<file path="src/rtl/if_id_skid_stage.sv">
// IF/ID pipeline stage with valid/ready handshake and a two-entry skid buffer.
// It also inserts flush bubbles and keeps a saturating count of back-pressure cycles.
module if_id_skid_stage #(
    parameter int                INS_W    = 32,
    parameter int                PC_W     = 32,
    parameter int                DATA_W   = 8,
    parameter logic [PC_W-1:0]   PC_RESET = PC_W'(32'h00003000),
    parameter int                STALL_W  = 16
) (
    input  logic               clk,
    input  logic               reset_n,
    input  logic               flush,
    input  logic               in_valid,
    output logic               in_ready,
    input  logic [INS_W-1:0]   in_ins,
    input  logic [PC_W-1:0]    in_pc,
    input  logic [DATA_W-1:0]  in_data,
    output logic               out_valid,
    input  logic               out_ready,
    output logic [INS_W-1:0]   out_ins,
    output logic [PC_W-1:0]    out_pc,
    output logic [DATA_W-1:0]  out_data,
    output logic [STALL_W-1:0] stall_cnt
);

    logic               r_main_valid;
    logic [INS_W-1:0]   r_main_ins;
    logic [PC_W-1:0]    r_main_pc;
    logic [DATA_W-1:0]  r_main_data;
    logic               r_skid_valid;
    logic [INS_W-1:0]   r_skid_ins;
    logic [PC_W-1:0]    r_skid_pc;
    logic [DATA_W-1:0]  r_skid_data;
    logic [STALL_W-1:0] r_stall_cnt;

    logic w_acc;
    logic w_con;
    logic w_stall;

    // in_ready depends only on registered skid state, never on out_ready.
    assign w_acc   = in_valid & ~r_skid_valid;
    assign w_con   = r_main_valid & out_ready;
    assign w_stall = r_main_valid & ~out_ready & (r_stall_cnt != {STALL_W{1'b1}});

    always_ff @(posedge clk) begin
        if (!reset_n) begin
            r_main_valid <= 1'b0;
            r_main_ins   <= '0;
            r_main_pc    <= PC_RESET;
            r_main_data  <= '0;
            r_skid_valid <= 1'b0;
            r_skid_ins   <= '0;
            r_skid_pc    <= '0;
            r_skid_data  <= '0;
            r_stall_cnt  <= '0;
        end else if (flush) begin
            r_main_valid <= 1'b0;
            r_main_ins   <= '0;
            r_main_pc    <= PC_RESET;
            r_main_data  <= '0;
            r_skid_valid <= 1'b0;
        end else begin
            if (!r_main_valid || w_con) begin
                // Main slot is free this cycle: refill from skid first to keep FIFO order.
                if (r_skid_valid) begin
                    r_main_valid <= 1'b1;
                    r_main_ins   <= r_skid_ins;
                    r_main_pc    <= r_skid_pc;
                    r_main_data  <= r_skid_data;
                    r_skid_valid <= 1'b0;
                end else if (w_acc) begin
                    r_main_valid <= 1'b1;
                    r_main_ins   <= in_ins;
                    r_main_pc    <= in_pc;
                    r_main_data  <= in_data;
                end else begin
                    // Bubble: NOP payload, PC keeps the last consumed value.
                    r_main_valid <= 1'b0;
                    r_main_ins   <= '0;
                    r_main_data  <= '0;
                end
            end else if (w_acc) begin
                r_skid_valid <= 1'b1;
                r_skid_ins   <= in_ins;
                r_skid_pc    <= in_pc;
                r_skid_data  <= in_data;
            end

            if (w_stall) begin
                r_stall_cnt <= r_stall_cnt + STALL_W'(1);
            end
        end
    end

    assign in_ready  = ~r_skid_valid;
    assign out_valid = r_main_valid;
    assign out_ins   = r_main_ins;
    assign out_pc    = r_main_pc;
    assign out_data  = r_main_data;
    assign stall_cnt = r_stall_cnt;

endmodule

</file>
<file path="config.mk">
export PLATFORM = ihp-sg13g2
export DESIGN_NAME = if_id_skid_stage
export DESIGN_NICKNAME = d
export VERILOG_FILES = /design/src/rtl/if_id_skid_stage.sv
export SDC_FILE = /design/constraint.sdc
export NUM_CORES = 1
export LEC_CHECK = 0
export BUFFER_PORTS_ARGS = -buffer_cell sg13g2_buf_2
export CAP_MARGIN = 20
export CELL_PAD_IN_SITES_DETAIL_PLACEMENT = 0
export CELL_PAD_IN_SITES_GLOBAL_PLACEMENT = 1
export CORE_ASPECT_RATIO = 1.25
export CORE_MARGIN = 35
export CORE_UTILIZATION = 35
export CTS_BUF_LIST = sg13g2_buf_2 sg13g2_buf_4 sg13g2_buf_8
export DETAILED_ROUTE_END_ITERATION = 10
export GPL_ROUTABILITY_DRIVEN = 0
export GPL_TIMING_DRIVEN = 0
export PLACE_DENSITY = 0.63
export SLEW_MARGIN = 25
export SYNTH_ARGS = -nofsm -noshare
export SYNTH_HDL_FRONTEND = slang
export SYNTH_SLANG_ARGS = --single-unit
export TNS_END_PERCENT = 10
</file>
<file path="constraint.sdc">
create_clock -name clk -period 1.51 [get_ports clk]
set_input_delay 0 -clock clk [delete_from_list [all_inputs] [get_ports clk]]
set_output_delay 0 -clock clk [all_outputs]
set_load 0.02 [all_outputs]
</file>
# Yosys cells after proc, flatten, opt, wreduce, memory -nomap -nowiden
# Index checks and enable logic that the tools add are counted.
[op_classes] add_sub_neg=1 n_eq_ne=1 mux=8 bitwise_logic=9 n_reduce_logical=8
[op_table] op="32-bit 2-to-1 mux" n=4
[op_table] op="16-bit by 1-bit adder with 16-bit output (second input constant)" n=1
[op_table] op="8-bit 2-to-1 mux" n=2
[op_table] op="16-bit != test (second input constant)" n=1
[op_table] op="1-bit NOT" n=5
[op_table] op="1-bit AND" n=4
[op_table] op="2-bit AND reduction" n=2
[op_table] op="3-bit AND reduction" n=1
[op_table] op="3-bit OR reduction" n=1
[op_table] op="1-bit 2-to-1 mux" n=2
[op_table] op="2-bit nonzero test" n=1
[op_table] op="2-bit OR reduction" n=1
[op_table] op="1-bit zero test" n=1
[op_table] op="1-bit logical OR" n=1
[word_totals] ff_bits=162 in_bits=77 out_inout_bits=90 wordCells=36

# Depth between registers and ports, before layout
# Gate-level depths: netlist of run 1.
[depth] ltp_word=4 ltp_mapped=8

# Least setup slack after synthesis of run 1
# Ideal clock, no wire load.
[synth_timing] path_kind="register -> register" startpoint="reg r_stall_cnt[1] (netlist: stall_cnt[1])" endpoint="reg r_stall_cnt[9] (netlist: stall_cnt[9])" setup_ns=0.122 arrival_time_ns=1.076 setup_slack_ns=0.313 stages_incl_launch_ff=6 path_buffers=1 period_less_slack_ns=1.197 path_cell_list="dfrbpq_1 > nand4_1 > or4_1 > buf_1 > nor2_1 > mux2_1"
[synth_via] elab_chain_cells=3 word_cells_on_any_way=4 classes_between="add/sub (1); eq/ne (1); bitwise (1); reduce/logical (1)"
[synth_rtl] element="start, declared" line="34" text="logic [STALL_W-1:0] r_stall_cnt;"
[synth_rtl] element="start signal, assigned" line="90" text="r_stall_cnt <= r_stall_cnt + STALL_W'(1);"
[synth_rtl] element="branches (longest 3 deep; another with 16-bit by 1-bit adder with 16-bit output)"
# Parallel ways; which one is timed is not known.
# A chain may end at the register's enable or synchronous reset.

# Final worst setup path of run 1
[layout_timing] startpoint="reg r_main_valid (netlist: out_valid)" endpoint="reg r_skid_pc[29]"
[layout_via] elab_chain_cells=4 word_cells_on_any_way=5 classes_between="bitwise (2); reduce/logical (3)"
[layout_rtl] element="start, declared" line="26" text="logic r_main_valid;"
[layout_rtl] element="start signal, assigned" line="47" text="r_main_valid <= 1'b0;"
[layout_rtl] element="start signal, assigned" line="57" text="r_main_valid <= 1'b0;"
[layout_rtl] element="start signal, assigned" line="66" text="r_main_valid <= 1'b1;"
[layout_rtl] element="1-bit AND / 1-bit zero test (equally long branches)" line="42, 63"
[layout_rtl] element="1-bit logical OR (*)" line="63" text="if (!r_main_valid || w_con) begin"
[layout_rtl] element="1-bit NOT (no source line) (*)"
[layout_rtl] element="3-bit AND reduction (no source line) (*)"
[layout_rtl] element="end signal, assigned" line="85" text="r_skid_pc <= in_pc;"
[layout_rtl] element="end, declared" line="32" text="logic [PC_W-1:0] r_skid_pc;"
# Every way passes the cells marked *; elsewhere a longest branch is shown, timed or not.

==> results.md, run 1 <==
- Count leader, synth: dfrbpq_1
- Power density over the cells: 522 nW/um^2
- Synth Flop Type: dfrbpq_1
- Critical Path Start Type: flip-flop
- Fin crit period: roughly 1.4 ns
- Synth top area share: 55.9%
- GRT overflow: 0
- Register area: 7940 um^2
- Avg WL per Cell: between 20 and 30 um
- Slew @ Worst Pin: ~0.3 ns
- Vias in the first global route: approximately 8000
- Syn Area/Cell: 17.0 um^2
- Synth top area cells: dfrbpq_1 56%, nor2_1 5.7%, a21oi_1 5.2%
- Leading area contributor after synthesis: dfrbpq_1
- Die H: approximately 300 um
- Post-Route WL: 38500 um
- Ys Warns: 1
- Net count, final: 1428
- Worst-Skew Late Latency: 0.31 ns
- Max-cap violations: 0
- Logic gate share of total power: 6.7%
- TritonCTS Buffers: 49
- Post-Layout Cell Count: around 1400
- Max Fclk: roughly 730 MHz
- P_int: 0.00862 W
- Clk slew on worst S/H paths: 0.03 ns
- Crit share post-route: 90.8%
- Slew Viols, Final: 0
- Root Driver: buf_8
- Clock network power share: 35.8%
- Die area: 73800 um^2
- DP Wirelength: a little over 30000 um
- Main combinational cell family by area after synthesis: simple AND/OR/NAND/NOR gates
- Sequential power share: 57.5%
- P_sw: 0.00171 W
- Setup tns final: 0 ns
- Synth unique cells: 26
- Largest net degree at the start of global routing: 17
- FF+latch count, synth: 162
- Drt initial violations: 235
- Die width: approximately 250 um
- Failing checks: max-fanout violations
- Post-route cell area: 19800 um^2
- CP Max Fanout: 8
- Max rail drop VDD: 0.00747 V
- Worst slew margin: between 80% and 90%
- Hold WC Path Type: input pin to flip-flop
- DR vias/cell: between 5 and 6
- Synth top cells by count: 162 x dfrbpq_1, 112 x nor2_1, 82 x a21oi_1, 78 x nand2_1, 75 x nand2b_1
- Synthesized area: around 14000 um^2
- Simple-Gate Fraction of Synth Area: 24.9%
- R2R cell count: 10
- Mux share of post-synthesis cell area: 4.47%
- ANT cells: 0
- CTS HTree Levels: 5
- Via count: between 7000 and 8000
- Initial antenna violation count: 0
- Share of cells above drive strength 1: 17.7%
- Tapcells: 0
- Rows: 58
- Compound-gate portion of the synthesized area: between 10% and 20%
- Sw Ratio: 16.6%
- Status: finished with violations
- Initial Utilization: between 30% and 40%
- Fin. Hold Viols: 0
- First-pass GRT wire length: around 57000 um
- Placed instance count: 1223
- CTS tree: built
- Final ANT Viol Nets: 0
- Type of the worst setup path: flip-flop to flip-flop
- Max-fanout violation count: 1
- Cells after Synth: 833
- Clk_skew: about 0.013 ns
- CORE AREA: ~39000 um^2
- PortBufs: between 150 and 200
- P&R area growth vs syn: 39.4%
- Req. time, crit path: 1.69 ns
- Critical Path AT: between 1.5 and 2 ns
- Xor/xnor cell area share of the yosys netlist: 0%
- Initial DRT Pass Iterations: 4
- Number of clock sinks: 162
- I/O pins: around 170
- CP endpoint kind: flip-flop
- Lkg Pwr: roughly 1300 nW
- Multi-input gate area: between 5000 and 6000 um^2
- Setup violations, final: 0
- Hold Crit Depth: 3
- DP Area: 17300 um^2
- Deepest clock path buffer count: 3
- Fill cells: 2378
- Sequential area share after synthesis: 55.9%
- RSZ-0062 raised after global routing: no
- Tot GR Track Use: under 10%
- Number of remaining DRC errors: 0
[timing repair]
item                                    in CTS  in global routing
endpoints found under the setup margin      73                 63
pin swaps                                    0                  1
gates resized for setup                     11                  6
hold endpoints to repair                   129                  0
hold buffers                                75                  0
setup buffers                                0                  2
[final cells by class]
cell class,count,share of cell area [%]
buffer,75,2.93
clock buffer,49,5.84
clock inverter,2,0.0550
inverter,7,0.202
multi-input combinational,587,28.5
sequential,162,40.1
tie,162,5.94
timing repair buffer,307,16.5
[through the flow]
stage                     util, %  hold slack [ns]  total power [W]  setup WS [ns]
after floorplan                 -            0.106          0.00629          0.313
after global placement       42.7            0.178          0.00653          0.167
after detailed placement     43.9            0.181          0.00656         -0.416
after CTS                    50.0           0.0899           0.0104         0.0168
after global routing         50.1            0.111           0.0107        0.00998
final                        50.1           0.0902           0.0103          0.139
[state kept, by name, summed over array words and instances, names as in the netlist]
signal / cells
out_data: 8
out_ins: 32
out_pc: 32
out_valid: 1
r_skid_data: 8
r_skid_ins: 32
r_skid_pc: 32
r_skid_valid: 1
stall_cnt: 16
[cells in the final DEF (no fill, tap or decap), types with 42 or more instances in the layout]
| cell type | netlist | layout |
|---|---|---|
| tiehi | 1 | 162 |
| nand2_1 | 78 | 78 |
| dlygate4sd3_1 | 0 | 75 |
| nor2_1 | 112 | 112 |
| buf_8 | 1 | 51 |
| buf_2 | 11 | 181 |
| dfrbpq_1 | 162 | 162 |
| buf_1 | 64 | 121 |
| a21oi_1 | 82 | 82 |
| a221oi_1 | 42 | 42 |
| nand2b_1 | 75 | 75 |
| nor3_1 | 74 | 74 |
[routing by layer]
metal,part of all wire [%],vias up,global-route usage [%],wire length [um]
Metal1,-,3860,-,-
Metal2,54,3294,17.0,20900
Metal3,45,59,11.2,17300
Metal4,0.58,5,0,224
Metal5,0.052,-,0,20
[power groups by stage]
stage	Sequential, W	Combinational, W	Clock (W)
6_report	0.00594	0.000687	0.00370
5_1_grt	0.00594	0.000767	0.00396
4_1_cts	0.00594	0.000695	0.00377
3_5_place_dp	0.00599	0.000566	0
3_3_place_gp	0.00599	0.000541	0
2_1_floorplan	0.00603	0.000264	0
[cell families after synthesis]
group / after synthesis
simple gates: 417
mux: 35
flops: 162
buf+inv: 83
other cells: 1
compound gates: 135
[final timing paths]
kind	from	endpoint	slack, ns
min reg2reg	r_skid_pc[25]$_SDFFE_PN0P_	r_skid_pc[25]$_SDFFE_PN0P_	0.30
max reg2reg	out_valid$_SDFFE_PP0P_	r_skid_pc[29]$_SDFFE_PN0P_	0.14
min	in_valid	r_skid_valid$_SDFFE_PP0P_	0.09
max	out_valid$_SDFFE_PP0P_	r_skid_pc[29]$_SDFFE_PN0P_	0.14
[worst max-delay path, stage by stage, from the launching register on]
cell and delay [ns]:
dfrbpq_1 0.19, nor2b_2 0.13, and4_1 0.16, buf_2 0.08, buf_8 0.09, buf_8 0.07
buf_4 0.12, buf_2 0.11, buf_2 0.14, nand2_1 0.08, a21oi_1 0.07
No activity file was read; power rests on OpenSTA's default activity.
==> run 2, diff against run 1 <==
--- a/config.mk
+++ b/config.mk
@@ -8,7 +8,7 @@
 export BUFFER_PORTS_ARGS = -buffer_cell sg13g2_buf_2
 export CAP_MARGIN = 20
 export CELL_PAD_IN_SITES_DETAIL_PLACEMENT = 0
-export CELL_PAD_IN_SITES_GLOBAL_PLACEMENT = 1
+export CELL_PAD_IN_SITES_GLOBAL_PLACEMENT = 2
 export CORE_ASPECT_RATIO = 1.25
 export CORE_MARGIN = 35
 export CORE_UTILIZATION = 35
@@ -16,7 +16,7 @@
 export DETAILED_ROUTE_END_ITERATION = 10
 export GPL_ROUTABILITY_DRIVEN = 0
 export GPL_TIMING_DRIVEN = 0
-export PLACE_DENSITY = 0.63
+export PLACE_DENSITY = 0.74
 export SLEW_MARGIN = 25
 export SYNTH_ARGS = -nofsm -noshare
 export SYNTH_HDL_FRONTEND = slang
==> results.md, run 2 (synthesis results as in run 1) <==
- Status: finished with violations
- Failing checks: max-fanout violations
- Avg WL per Cell: 28.9 um (+1.6%)
- Slew Viols, Final: 0 (unchanged)
- Net count, final: 1430 (+0.14%)
- Max-fanout violation count: 1 (unchanged)
- Initial Utilization: 36.0% (unchanged)
- TritonCTS Buffers: 49 (unchanged)
- Setup ws final: 0.122 ns (-0.0176 ns)
- Vias in the first global route: 7698 (-1.2%)
- Number of remaining DRC errors: 0 (unchanged)
- PortBufs: 164 (unchanged)
- Die width: 250 um (unchanged)
- FF-to-FF End: stall_cnt[9]$_SDFFE_PN0P_
- Fill cells: 2375 (-0.13%)
- Tot Pwr: 0.0103 W (+0.12%)
- Post-route cell area: 19800 um^2 (about the same)
- Commonest non-fill, non-tap cells in the layout: 184 x buf_2, 162 x dfrbpq_1, 162 x tiehi
- Final ANT Viol Nets: 0 (unchanged)
- I/O pins: 167 (unchanged)
- Root Driver: buf_8
- Setup tns final: 0 ns (unchanged)
- Max rail drop VDD: 0.00714 V (-4.4%)
- Share of cells above drive strength 1: 17.8% (+0.12 points)
- Worst-Skew Late Latency: 0.31 ns (about the same)
- Hold WC Path Type: input pin to flip-flop
- Clk slew on worst S/H paths: 0.03 ns (about the same)
- Fin. Hold Viols: 0 (unchanged)
- R2R cell count: 7 (-3)
- Rows: 58 (unchanged)
- Setup violations, final: 0 (unchanged)
- Number of clock sinks: 162 (unchanged)
- Die area: 73800 um^2 (unchanged)
- Crit share post-route: 91.9% (+1.2 points)
- CP endpoint kind: flip-flop
- Register area: 7940 um^2 (unchanged)
- Max Fclk: 720 MHz (-1.3%)
- Drt initial violations: 240 (+2.1%)
- Post-Route WL: 39100 um (+1.7%)
- Die H: 295 um (unchanged)
- Hold Crit Endpoint: r_skid_valid$_SDFFE_PP0P_
- GRT overflow: 0 (unchanged)
- Slew @ Worst Pin: 0.318 ns (+0.0135 ns)
- CTS HTree Levels: 5 (unchanged)
- Req. time, crit path: 1.70 ns (about the same)
- Deepest clock path buffer count: 3 (unchanged)
- Type of the worst setup path: flip-flop to flip-flop
- DR vias/cell: 5.29 (-1.0%)
- Critical Path Start Type: flip-flop
- Clk_skew: 0.00609 ns (-0.00652 ns)
- First-pass GRT wire length: 57200 um (+0.51%)
- ANT cells: 0 (unchanged)
- Lkg Pwr: 1330 nW (about the same)
- Via count: 7156 (-0.86%)
- CORE AREA: 39500 um^2 (unchanged)
- Max-cap violations: 0 (unchanged)
- Worst R2R Start: out_valid$_SDFFE_PP0P_
- P&R area growth vs syn: 39.4% (about the same)
- Initial DRT Pass Iterations: 4 (unchanged)
- Hold Crit Depth: 3 (unchanged)
- Critical Path AT: 1.57 ns (+0.02 ns)
- Tapcells: 0 (unchanged)
- Power density over the cells: 522 nW/um^2 (+0.10%)
- Tot GR Track Use: 6.97% (+0.056 points)
- Multi-input gate area: 5630 um^2 (unchanged)
- Reg2reg setup slack: 0.12 ns (-0.02 ns)
- Fin crit period: 1.39 ns (+0.0176 ns)
- Most common cell after layout, fill and taps aside: buf_2
- Pre-CTS WS: -0.397 ns (+0.0189 ns)
- Worst slew margin: 87.3% (-0.54 points)
- HP Start: in_valid
- CTS tree: built
- Largest net degree at the start of global routing: 17 (unchanged)
- DP Wirelength: 30700 um (+1.0%)
- RSZ-0062 raised after global routing: no
- DP Area: 17300 um^2 (unchanged)
- CP Max Fanout: 8 (unchanged)
- Initial antenna violation count: 0 (unchanged)
[run 2: cell count changes in the layout (fill, tap and decap cells not counted)]
cell / delta
buf_4: -1
dlygate4sd3_1: -1
buf_1: +1
buf_2: +3
[run 2: cell type report]
class,count,area share (%)
repair buffers,308,16.4
tie cells,162,5.94
plain buffers,76,2.97
flip-flops and latches,162,40.1
multi-input cells,587,28.5
inverters,7,0.202
clock inverters,2,0.0550
clock buffers,49,5.84
[run 2: power breakdown]
group,switching (W),internal (W),total [W]
Clock,0.00133,0.00238,0.00371
Combinational,0.000365,0.000324,0.000690
Sequential,0.0000262,0.00591,0.00594
[run 2: timing repair]
item,in CTS,in global routing
endpoints found under the hold margin,137,0
hold buffers,74,0
resized for setup,10,7
pin swaps,0,3
setup endpoints to repair,69,83
setup buffers,0,4
[run 2: worst max-delay path by stage]
stage / startpoint / endpoint / slack, ns / depth (start not counted)
after global routing: out_valid$_SDFFE_PP0P_ / out_ins[7]$_SDFFE_PP0P_ / 0.001 / 7
after global placement: stall_cnt[0]$_SDFFE_PN0P_ / stall_cnt[12]$_SDFFE_PN0P_ / 0.17 / 4
after CTS: r_skid_valid$_SDFFE_PP0P_ / out_ins[10]$_SDFFE_PP0P_ / 0.02 / 8
after detailed placement: out_valid$_SDFFE_PP0P_ / r_skid_ins[19]$_SDFFE_PN0P_ / -0.40 / 10
final: out_valid$_SDFFE_PP0P_ / stall_cnt[9]$_SDFFE_PN0P_ / 0.12 / 7
after floorplan: stall_cnt[1]$_SDFFE_PN0P_ / stall_cnt[9]$_SDFFE_PN0P_ / 0.31 / 5
[run 2: per-stage QoR]
| stage | hold WS, ns | instances | utilization (%) |
|---|---|---|---|
| after floorplan | 0.106 | 994 | - |
| after global placement | 0.179 | 1158 | 42.7 |
| after detailed placement | 0.181 | 1223 | 43.9 |
| after CTS | 0.0843 | 1348 | 50.0 |
| after global routing | 0.125 | 1353 | 50.1 |
| final | 0.104 | 1353 | 50.1 |
[run 2: worst max-delay path, cell delays in order (launching register included)]
cell	delay, ns
dfrbpq_1	0.19
nand2b_1	0.06
buf_1	0.12
buf_1	0.23
or4_1	0.25
buf_1	0.12
nor2_1	0.12
mux2_1	0.18
[run 2: per-layer routing]
metal   share of wire (%)  wire length (um)  up-vias  GRT usage [%]
Metal5              0.046                18        -              0
Metal1                  -                 -     3868              -
Metal3                 44             17400       65           11.2
Metal2                 54             21300     3219           17.3
Metal4                1.1               431        4              0
